$ cat src/rtl/arb_pkg.sv
// Shared definitions for the 4-way round-robin arbiter.
//   N_REQ   : number of requesters (fixed at 4)
//   IDX_W   : width of the encoded grant index
//   state_e : arbiter FSM states
//   pick_t  : result of a rotating-priority search (found flag + index)
//   rr_next : first set bit of req searching from start upward with wrap
package arb_pkg;

  localparam int N_REQ = 4;
  localparam int IDX_W = 2;

  typedef enum logic {
    IDLE = 1'b0,
    BUSY = 1'b1
  } state_e;

  typedef struct packed {
    logic             found;
    logic [IDX_W-1:0] idx;
  } pick_t;

  // Walk the candidates from the farthest to the nearest so the nearest
  // set bit (relative to start) is the one that sticks.
  function automatic pick_t rr_next(input logic [N_REQ-1:0] req,
                                    input logic [IDX_W-1:0] start);
    pick_t            r;
    logic [IDX_W-1:0] k;
    r = '0;
    for (int i = N_REQ - 1; i >= 0; i--) begin
      k = start + IDX_W'(i);
      if (req[k]) begin
        r.found = 1'b1;
        r.idx   = k;
      end
    end
    return r;
  endfunction

endpackage

$ cat src/rtl/rr_pick_4.sv
// Combinational rotating-priority picker for 4 requesters.
// Ports:
//   mask_i   : candidate request bits
//   start_i  : index with highest priority; search wraps 3 -> 0
//   onehot_o : one-hot of the selected bit (zero when nothing found)
//   idx_o    : encoded index of the selected bit (zero when nothing found)
//   found_o  : high when any mask bit is set
module rr_pick_4
  import arb_pkg::*;
(
  input  logic [N_REQ-1:0] mask_i,
  input  logic [IDX_W-1:0] start_i,
  output logic [N_REQ-1:0] onehot_o,
  output logic [IDX_W-1:0] idx_o,
  output logic             found_o
);

  pick_t pick;

  assign pick     = rr_next(mask_i, start_i);
  assign found_o  = pick.found;
  assign idx_o    = pick.idx;
  assign onehot_o = pick.found ? (N_REQ'(1) << pick.idx) : '0;

endmodule

$ cat src/rtl/rr_arbiter_4.sv
// Round-robin arbiter sharing one resource between 4 requesters.
// A grant is held while its owner keeps requesting; if others are waiting
// the owner is forcibly rotated out after MAX_HOLD consecutive cycles.
// Ports:
//   clk           : clock, rising edge
//   rst_n         : synchronous active-low reset
//   req           : level request per requester
//   gnt           : registered one-hot grant, zero when idle
//   gnt_idx       : encoded index of the granted requester, zero when idle
//   gnt_valid     : high while any grant bit is set
//   preempt       : one-cycle pulse when the grant moved due to hold expiry
//   grant_count   : (ARB_STATS_EN) wrapping count of issued grants
//   preempt_count : (ARB_STATS_EN) saturating count of preemptions
// Build option: define ARB_STATS_EN to add the statistics counters.
//
// state | meaning
// IDLE  | no owner, grant outputs zero
// BUSY  | owner = gnt_idx
module rr_arbiter_4
  import arb_pkg::*;
#(
  parameter int MAX_HOLD = 8
) (
  input  logic             clk,
  input  logic             rst_n,
  input  logic [N_REQ-1:0] req,
  output logic [N_REQ-1:0] gnt,
  output logic [IDX_W-1:0] gnt_idx,
  output logic             gnt_valid,
  output logic             preempt
`ifdef ARB_STATS_EN
  ,
  output logic [15:0]      grant_count,
  output logic [7:0]       preempt_count
`endif
);

  if (N_REQ != 4) begin : g_bad_nreq
    $error("rr_arbiter_4 supports exactly 4 requesters");
  end
  if (MAX_HOLD < 2 || MAX_HOLD > 255) begin : g_bad_hold
    $error("rr_arbiter_4: MAX_HOLD must be in 2..255");
  end

  localparam logic [7:0] HOLD_LAST = 8'(MAX_HOLD - 1);

  state_e           state_q, state_d;
  logic [N_REQ-1:0] gnt_q, gnt_d;
  logic [IDX_W-1:0] idx_q, idx_d;
  logic             valid_q, valid_d;
  logic             preempt_q, preempt_d;
  logic [7:0]       hold_cnt_q, hold_cnt_d;
  logic [IDX_W-1:0] rr_ptr_q, rr_ptr_d;
  logic             issue;

  logic [N_REQ-1:0] others;
  logic [IDX_W-1:0] owner_nxt;
  logic [N_REQ-1:0] pick_mask;
  logic [IDX_W-1:0] pick_start;
  logic [N_REQ-1:0] pick_oh;
  logic [IDX_W-1:0] pick_idx;
  logic             pick_found;

  assign others    = req & ~gnt_q;
  assign owner_nxt = idx_q + 2'd1;

  // On release the owner bit is already clear, so "others" covers both the
  // release search and the preempt search in BUSY.
  assign pick_mask  = (state_q == BUSY) ? others : req;
  assign pick_start = (state_q == BUSY) ? owner_nxt : rr_ptr_q;

  rr_pick_4 u_pick (
    .mask_i   (pick_mask),
    .start_i  (pick_start),
    .onehot_o (pick_oh),
    .idx_o    (pick_idx),
    .found_o  (pick_found)
  );

  always_comb begin
    state_d    = state_q;
    gnt_d      = gnt_q;
    idx_d      = idx_q;
    hold_cnt_d = hold_cnt_q;
    rr_ptr_d   = rr_ptr_q;
    preempt_d  = 1'b0;
    issue      = 1'b0;
    unique case (state_q)
      IDLE: begin
        if (pick_found) begin
          state_d    = BUSY;
          gnt_d      = pick_oh;
          idx_d      = pick_idx;
          hold_cnt_d = '0;
          issue      = 1'b1;
        end
      end
      BUSY: begin
        if (!req[idx_q]) begin
          // Release takes priority over a coincident hold expiry.
          rr_ptr_d   = owner_nxt;
          hold_cnt_d = '0;
          if (pick_found) begin
            gnt_d = pick_oh;
            idx_d = pick_idx;
            issue = 1'b1;
          end else begin
            state_d = IDLE;
            gnt_d   = '0;
            idx_d   = '0;
          end
        end else if (others != '0 && hold_cnt_q == HOLD_LAST) begin
          gnt_d      = pick_oh;
          idx_d      = pick_idx;
          rr_ptr_d   = owner_nxt;
          hold_cnt_d = '0;
          preempt_d  = 1'b1;
          issue      = 1'b1;
        end else if (others != '0) begin
          hold_cnt_d = hold_cnt_q + 8'd1;
        end else begin
          // A sole requester never accumulates hold time.
          hold_cnt_d = '0;
        end
      end
      default: begin
        state_d = IDLE;
        gnt_d   = '0;
        idx_d   = '0;
      end
    endcase
    valid_d = (gnt_d != '0);
  end

  always_ff @(posedge clk) begin
    if (!rst_n) begin
      state_q    <= IDLE;
      gnt_q      <= '0;
      idx_q      <= '0;
      valid_q    <= 1'b0;
      preempt_q  <= 1'b0;
      hold_cnt_q <= '0;
      rr_ptr_q   <= '0;
    end else begin
      state_q    <= state_d;
      gnt_q      <= gnt_d;
      idx_q      <= idx_d;
      valid_q    <= valid_d;
      preempt_q  <= preempt_d;
      hold_cnt_q <= hold_cnt_d;
      rr_ptr_q   <= rr_ptr_d;
    end
  end

  assign gnt       = gnt_q;
  assign gnt_idx   = idx_q;
  assign gnt_valid = valid_q;
  assign preempt   = preempt_q;

`ifdef ARB_STATS_EN
  logic [15:0] grant_cnt_q;
  logic [7:0]  preempt_cnt_q;

  always_ff @(posedge clk) begin
    if (!rst_n) begin
      grant_cnt_q   <= '0;
      preempt_cnt_q <= '0;
    end else begin
      if (issue) begin
        grant_cnt_q <= grant_cnt_q + 16'd1;
      end
      if (preempt_d && preempt_cnt_q != 8'hFF) begin
        preempt_cnt_q <= preempt_cnt_q + 8'd1;
      end
    end
  end

  assign grant_count   = grant_cnt_q;
  assign preempt_count = preempt_cnt_q;
`endif

endmodule

$ cat config.mk
export PLATFORM = ihp-sg13g2
export DESIGN_NAME = rr_arbiter_4
export DESIGN_NICKNAME = d
export VERILOG_FILES = /design/src/rtl/arb_pkg.sv /design/src/rtl/rr_pick_4.sv /design/src/rtl/rr_arbiter_4.sv
export SDC_FILE = /design/constraint.sdc
export NUM_CORES = 1
export LEC_CHECK = 0
export ABC_AREA = 1
export BUFFER_PORTS_ARGS = -buffer_cell sg13g2_buf_2
export CAP_MARGIN = 15
export CORE_MARGIN = 20
export CORE_UTILIZATION = 64
export CTS_BUF_LIST = sg13g2_buf_16
export DETAILED_ROUTE_END_ITERATION = 16
export HOLD_SLACK_MARGIN = 0.1
export PLACE_DENSITY = 0.86
export SLEW_MARGIN = 20
export SYNTH_ARGS = -nofsm -noshare
export SYNTH_HDL_FRONTEND = slang
export SYNTH_HIERARCHICAL = 1
export SYNTH_SLANG_ARGS = --single-unit
$ cat constraint.sdc
create_clock -name clk -period 3.21 [get_ports clk]
set_input_delay 0.1605 -clock clk [delete_from_list [all_inputs] [get_ports clk]]
set_output_delay 0.1605 -clock clk [all_outputs]
set_load 0.05 [all_outputs]
==> results of run 1 <==
==> report_power, final <==
group	switching, mW	total (mW)	internal (mW)
combinational	0.346	0.526	0.180
sequential	0.0265	0.415	0.388
clock	0.0730	0.300	0.227
==> flip-flops by register name, indices dropped and copies added (netlist names) <==
| signal | cells |
|---|---|
| gnt | 4 |
| gnt_idx | 2 |
| gnt_valid | 1 |
| hold_cnt_q | 8 |
| preempt | 1 |
| rr_ptr_q | 2 |
| state_q | 1 |
==> critical path: stages, from the launching register on <==
cell      delay (ps)
dfrbpq_1         200
nor2_1            40
a21oi_1          290
buf_1            250
inv_8             50
nand2_2           40
nand2_2           60
nand2_1           70
nand2_2           70
nor2_1            60
nand3_1          110
nor2_1           200
inv_2            110
nand2_2          100
nand2_1           90
nand2_1           60
nor2_1            50
a21oi_1           70
==> per-stage QoR <==
stage | hold slack (ps) | area, µm² | util
after floorplan | 248 | 2680 | -
after global placement | 304 | 2740 | 0.769
after detailed placement | 309 | 2740 | 0.769
after CTS | 212 | 2970 | 0.834
after global routing | 237 | 2970 | 0.834
final | 215 | 2970 | 0.834
==> placed cells by master (no fill, tap or decap) <==
master / instances
a221oi_1: 1
nand2_2: 23
and2_1: 2
nand2b_2: 1
o21ai_1: 4
nor2b_2: 1
nor2_1: 22
a21oi_1: 21
buf_2: 13
nand4_1: 1
inv_2: 3
xnor2_1: 4
nand2_1: 36
nand2b_1: 1
inv_8: 1
nor2b_1: 2
buf_1: 4
buf_16: 5
dfrbpq_1: 19
tiehi: 19
xor2_1: 1
inv_1: 27
nor3_1: 8
nand3_1: 14
nor2_2: 7
==> routing by layer <==
metal	share of wire	track usage	wire (µm)	up-vias
Metal4	0.054	0	223	0
Metal5	0	0	0	-
Metal2	0.51	0.160	2130	565
Metal1	-	-	-	704
Metal3	0.43	0.0919	1810	59
==> kinds of logic (layout without fill, tap and decap cells) <==
group / Yosys count / after routing / synth area share
AO/OA/AOI/OAI: 26 / 26 / 0.0947
XOR/XNOR: 5 / 5 / 0.0285
buffers and inverters: 34 / 53 / 0.104
flip-flops: 19 / 19 / 0.365
other: 1 / 19 / 0.00285
AND/OR/NAND/NOR: 118 / 118 / 0.405
==> area by class of cell <==
class / count / area [µm²]
clock inverter: 1 / 5.44
tie: 19 / 138
clock buffer: 5 / 227
sequential: 19 / 931
timing repair buffer: 17 / 147
multi-input combinational: 149 / 1340
fill: 144 / 591
inverter: 30 / 181
==> worst paths after layout <==
path | from | to | slack (ps)
setup reg to reg | state_q | gnt_valid | 1170
setup / recovery | state_q | gnt_valid | 1170
hold / removal | rst_n | rr_ptr_q[0] | 210
hold reg to reg | rr_ptr_q[1] | rr_ptr_q[1] | 310
==> run summary, run 1 <==
Die Height: 103 µm
RSZ-0062 raised after global routing: no
CTS tree: done
cells after synthesis: 203
first-pass GRT wire length: 7210 µm
pre-CTS worst setup slack: 1230 ps
Setup Skew: 0.877 ps
die width: 103 µm
Placer Congestion: 0.519
Setup CP Type: reg2reg
die area: 0.0106 mm²
Post-synth top flop: dfrbpq_1
Yosys cell types: 25
sequential-to-total area share from yosys stat: 0.365
DRT iter0 DRCs: 121
FP Rows: 15
total power draw: 1.24 mW
Hold Crit Class: in2reg
number of max-cap violations: 0
post_cts resized: 0
dpl cells: 234
Worst Tran Pin Value: 363 ps
Slew headroom: 0.855
Yosys top cell by area: dfrbpq_1
Final Setup Violations: 0
n_taps: 0
core region area: 0.00357 mm²
WL/cell: 17.3 µm
Total Routing Usage GR: 0.0607
total number of vias: 1328
drt drc: 0
Final Routed Wirelength: 4160 µm
diode count: 0
GRT overflow: 0
Worst Path Required: 3210 ps
hpwl dp: 3320 µm
Vias/cell: 5.53
worst vdd ir: 5.85 mV
FF+latch count, synth: 19
Worst-Skew Late Latency: 130 ps
post-CTS setup buffer count: 0
antenna violation net count after detailed routing: 0
Hold Path Stages: 3
Initial Utilization: 0.715
Synth-to-Final Area Change: 16.7%
synth cell count leaders: nand2_1, inv_1, nand2_2
CP startpoint kind: flip-flop
Fmax: 0.490 GHz
largest net degree at the start of global routing: 9
input/output buffers: 13
IO Pins: 14
final hold violations: 0
Num CTS Buffers: 5
initial antenna violation count: 0
Tcrit/Tclk final: 0.636
vias in the first global route: 1236
Yosys warning count: 4
min Tclk post-route: 2040 ps
pins over their slew limit: 0
Mapped Area: 0.00255 mm²
status: finished clean
Setup TNS: 0 ps
arrival time of the worst setup path: 2040 ps
maximum buffer depth of the clock tree: 2
most frequent cell after synthesis: nand2_1
Worst-path clk slew: 20 ps
fin worst setup slack: 1170 ps
CP max FO: 7
H-Tree Depth: 2
worst r2r path cells: 17
CP endpoint kind: flip-flop
mean area per synthesized cell: 12.5 µm²
share of layout cells above drive strength 1: 0.225
Root Buffer: buf_16
synth top area cells: dfrbpq_1, nand2_1, nand2_2, a21oi_1, nor2_1
final cell count without fillers: 240
Final #Nets: 247
CTS Hold Bufs: 0
Pwr per Cell Area: 417 mW/mm²
clock sink total: 19
Leak: 58.3 nW
max-fanout violation count: 0
first drt pass iteration count: 4
Synth top area share: 0.365
(Power assumes the default switching activity.)
==> run 2: changes to the inputs <==
- CORE_UTILIZATION: 64 -> 54
- PLACE_DENSITY: 0.86 -> 0.77
- clock period: 3.21 -> 1.7 ns (I/O delays scaled with it)
==> run summary, run 2 (synthesis gave the netlist of run 1 again) <==
Worst Tran Pin Value: 273 ps (-89.6 ps)
status: finished clean
max-fanout violation count: 0 (unchanged)
GRT overflow: 0 (unchanged)
min Tclk post-route: 1590 ps (-454 ps)
IO Pins: 14 (unchanged)
number of max-cap violations: 0 (unchanged)
share of layout cells above drive strength 1: 0.258 (+0.0329)
Tcrit/Tclk final: 0.934 (+0.298)
drt drc: 0 (unchanged)
leading cell types in the layout, fill and taps excluded: nand2_1, inv_1, nand2_2
Pwr per Cell Area: 781 mW/mm² (+87%)
Synth-to-Final Area Change: 22.2%
CP startpoint kind: flip-flop
antenna violation net count after detailed routing: 0 (unchanged)
crit path to: hold_cnt_q[2]
first drt pass iteration count: 4 (unchanged)
max FFs per register: 8 (unchanged)
Flop pwr share: 0.321 (-0.013)
Leak: 98.7 nW (+69%)
Slew headroom: 0.891 (+0.0357)
Worst-path clk slew: 20 ps (about the same)
clock sink total: 19 (unchanged)
combinational share of power: 0.437 (+0.013)
CTS Hold Bufs: 0 (unchanged)
DRT iter0 DRCs: 70 (-42%)
maximum buffer depth of the clock tree: 2 (unchanged)
clock power share: 0.242 (about the same)
most flop-heavy register: hold_cnt_q
Metal4 wire length: 125 µm (-44%)
CP max stage delay: 200 ps (-90 ps)
Final Setup Violations: 0 (unchanged)
r2r setup slk: 110 ps (-1060 ps)
worst vdd ir: 8.50 mV (+45%)
vias in the first global route: 1317 (+6.6%)
dpl cells: 239 (+2.1%)
CP startpoint: state_q
R2R Path End: hold_cnt_q[2]
internal power: 1.56 mW (+96%)
final hold violations: 0 (unchanged)
most frequent CP cell: nand2_2
top sig layer: Metal4
worst r2r path cells: 14 (-3)
Setup CP Type: reg2reg
wl on Metal2: 2480 µm (+16%)
hpwl dp: 3540 µm (+6.6%)
Die Height: 109 µm (+5.4%)
diode count: 0 (unchanged)
critical path's slowest cell: dfrbpq_2
CP endpoint kind: flip-flop
total number of vias: 1335 (+0.53%)
Final Hold Slack: 141 ps (-73.5 ps)
H-Tree Depth: 2 (unchanged)
core region area: 0.00438 mm² (+23%)
commonest non-fill, non-tap cell in the layout: nand2_1
pins over their slew limit: 0 (unchanged)
Setup TNS: 0 ps (unchanged)
n_taps: 0 (unchanged)
Final Routed Wirelength: 4440 µm (+6.8%)
total power draw: 2.43 mW (+96%)
worst path cell trace: nor2_1 > a21oi_1 > buf_8 > inv_8 > nand2_2 > nand2_2 > nand2_1 > nand2_2 > nor2_1 > nand3_1 > nor2_2 > buf_1 > o21ai_1 > a221oi_1
Num CTS Buffers: 5 (unchanged)
Setup Skew: 1.38 ps (+0.503 ps)
Placer Congestion: 0.477 (-8.1%)
Fmax: 0.630 GHz (+29%)
WL Metal3: 1840 µm (+2.1%)
FP Rows: 17 (+2)
r2r startpoint: state_q
first-pass GRT wire length: 7420 µm (+2.8%)
initial antenna violation count: 0 (unchanged)
Vias/cell: 5.30 (-4.3%)
Worst Path Required: 1690 ps (-1520 ps)
NetSw: 872 µW (+96%)
CP max FO: 8 (+1)
Worst-Skew Late Latency: 130 ps (about the same)
input/output buffers: 13 (unchanged)
largest net degree at the start of global routing: 9 (unchanged)
die area: 0.0118 mm² (+11%)
WL/cell: 17.6 µm (+1.7%)
Total Routing Usage GR: 0.0543 (-0.00639)
arrival time of the worst setup path: 1580 ps (-460 ps)
Sw Ratio: 0.359 (about the same)
Final #Nets: 257 (+4.0%)
Initial Utilization: 0.582 (-0.133)
CTS tree: done
die width: 109 µm (+5.4%)
Hold Crit Class: in2reg
final cell count without fillers: 252 (+5.0%)
Root Buffer: buf_16
Final Core Density: 0.710 (-0.124)
[run 2: cell types whose count changed in the layout (fill, tap and decap cells not counted), moves of 2 or more]
cell and change:
buf_1 +7, a21oi_2 +3, a21oi_1 -3, dfrbpq_1 -2, dfrbpq_2 +2
[run 2: worst min path at each step]
| stage | startpoint | to | slack [ps] | cells after the start |
|---|---|---|---|---|
| after CTS | rst_n | rr_ptr_q[0] | 140 | 3 |
| final | rst_n | rr_ptr_q[0] | 140 | 3 |
| after detailed placement | rst_n | rr_ptr_q[0] | 280 | 3 |
| after floorplan | rst_n | rr_ptr_q[0] | 170 | 2 |
| after global routing | rst_n | rr_ptr_q[0] | 160 | 3 |
| after global placement | rst_n | rr_ptr_q[0] | 270 | 3 |
[run 2: final cells by class]
class                      count  area [µm²]
clock buffer                   5         227
clock inverter                 3        16.3
fill                         219        1270
inverter                      30         183
multi-input combinational    149        1370
sequential                    19         934
tie                           19         138
timing repair buffer          27         245
[run 2: routing by layer]
metal   up-vias  track usage
Metal1      729            -
Metal2      581        0.142
Metal3       25       0.0830
Metal4        0            0
Metal5        -            0
[run 2: power groups by stage]
| stage | Combinational, mW | Clock (mW) | Sequential (mW) |
|---|---|---|---|
| after CTS | 1.01 | 0.592 | 0.780 |
| after floorplan | 0.752 | 0 | 0.866 |
| after detailed placement | 1.00 | 0 | 0.783 |
| after global routing | 1.16 | 0.610 | 0.791 |
| after global placement | 0.985 | 0 | 0.781 |
| final | 1.06 | 0.587 | 0.781 |
[run 2: repair_timing]
action	CTS	global route
hold endpoints to repair	0	0
setup buffers	0	5
gates resized for setup	0	8
setup endpoints to repair	0	13
[run 2: stage by stage]
stage / worst slack [ps] / instance area [µm²]
after floorplan: 18.2 / 2690
after global placement: 123 / 2790
after detailed placement: 65.8 / 2790
after CTS: 34.5 / 3040
after global routing: -15.8 / 3110
final: 113 / 3110
[run 2: critical path, delay by kind of cell (launching register included)]
kind	cells	cell delay, ps
and+or+nand+nor	8	590
DFF	1	200
AOI/OAI and AO/OA	3	380
buffers and inverters	3	260
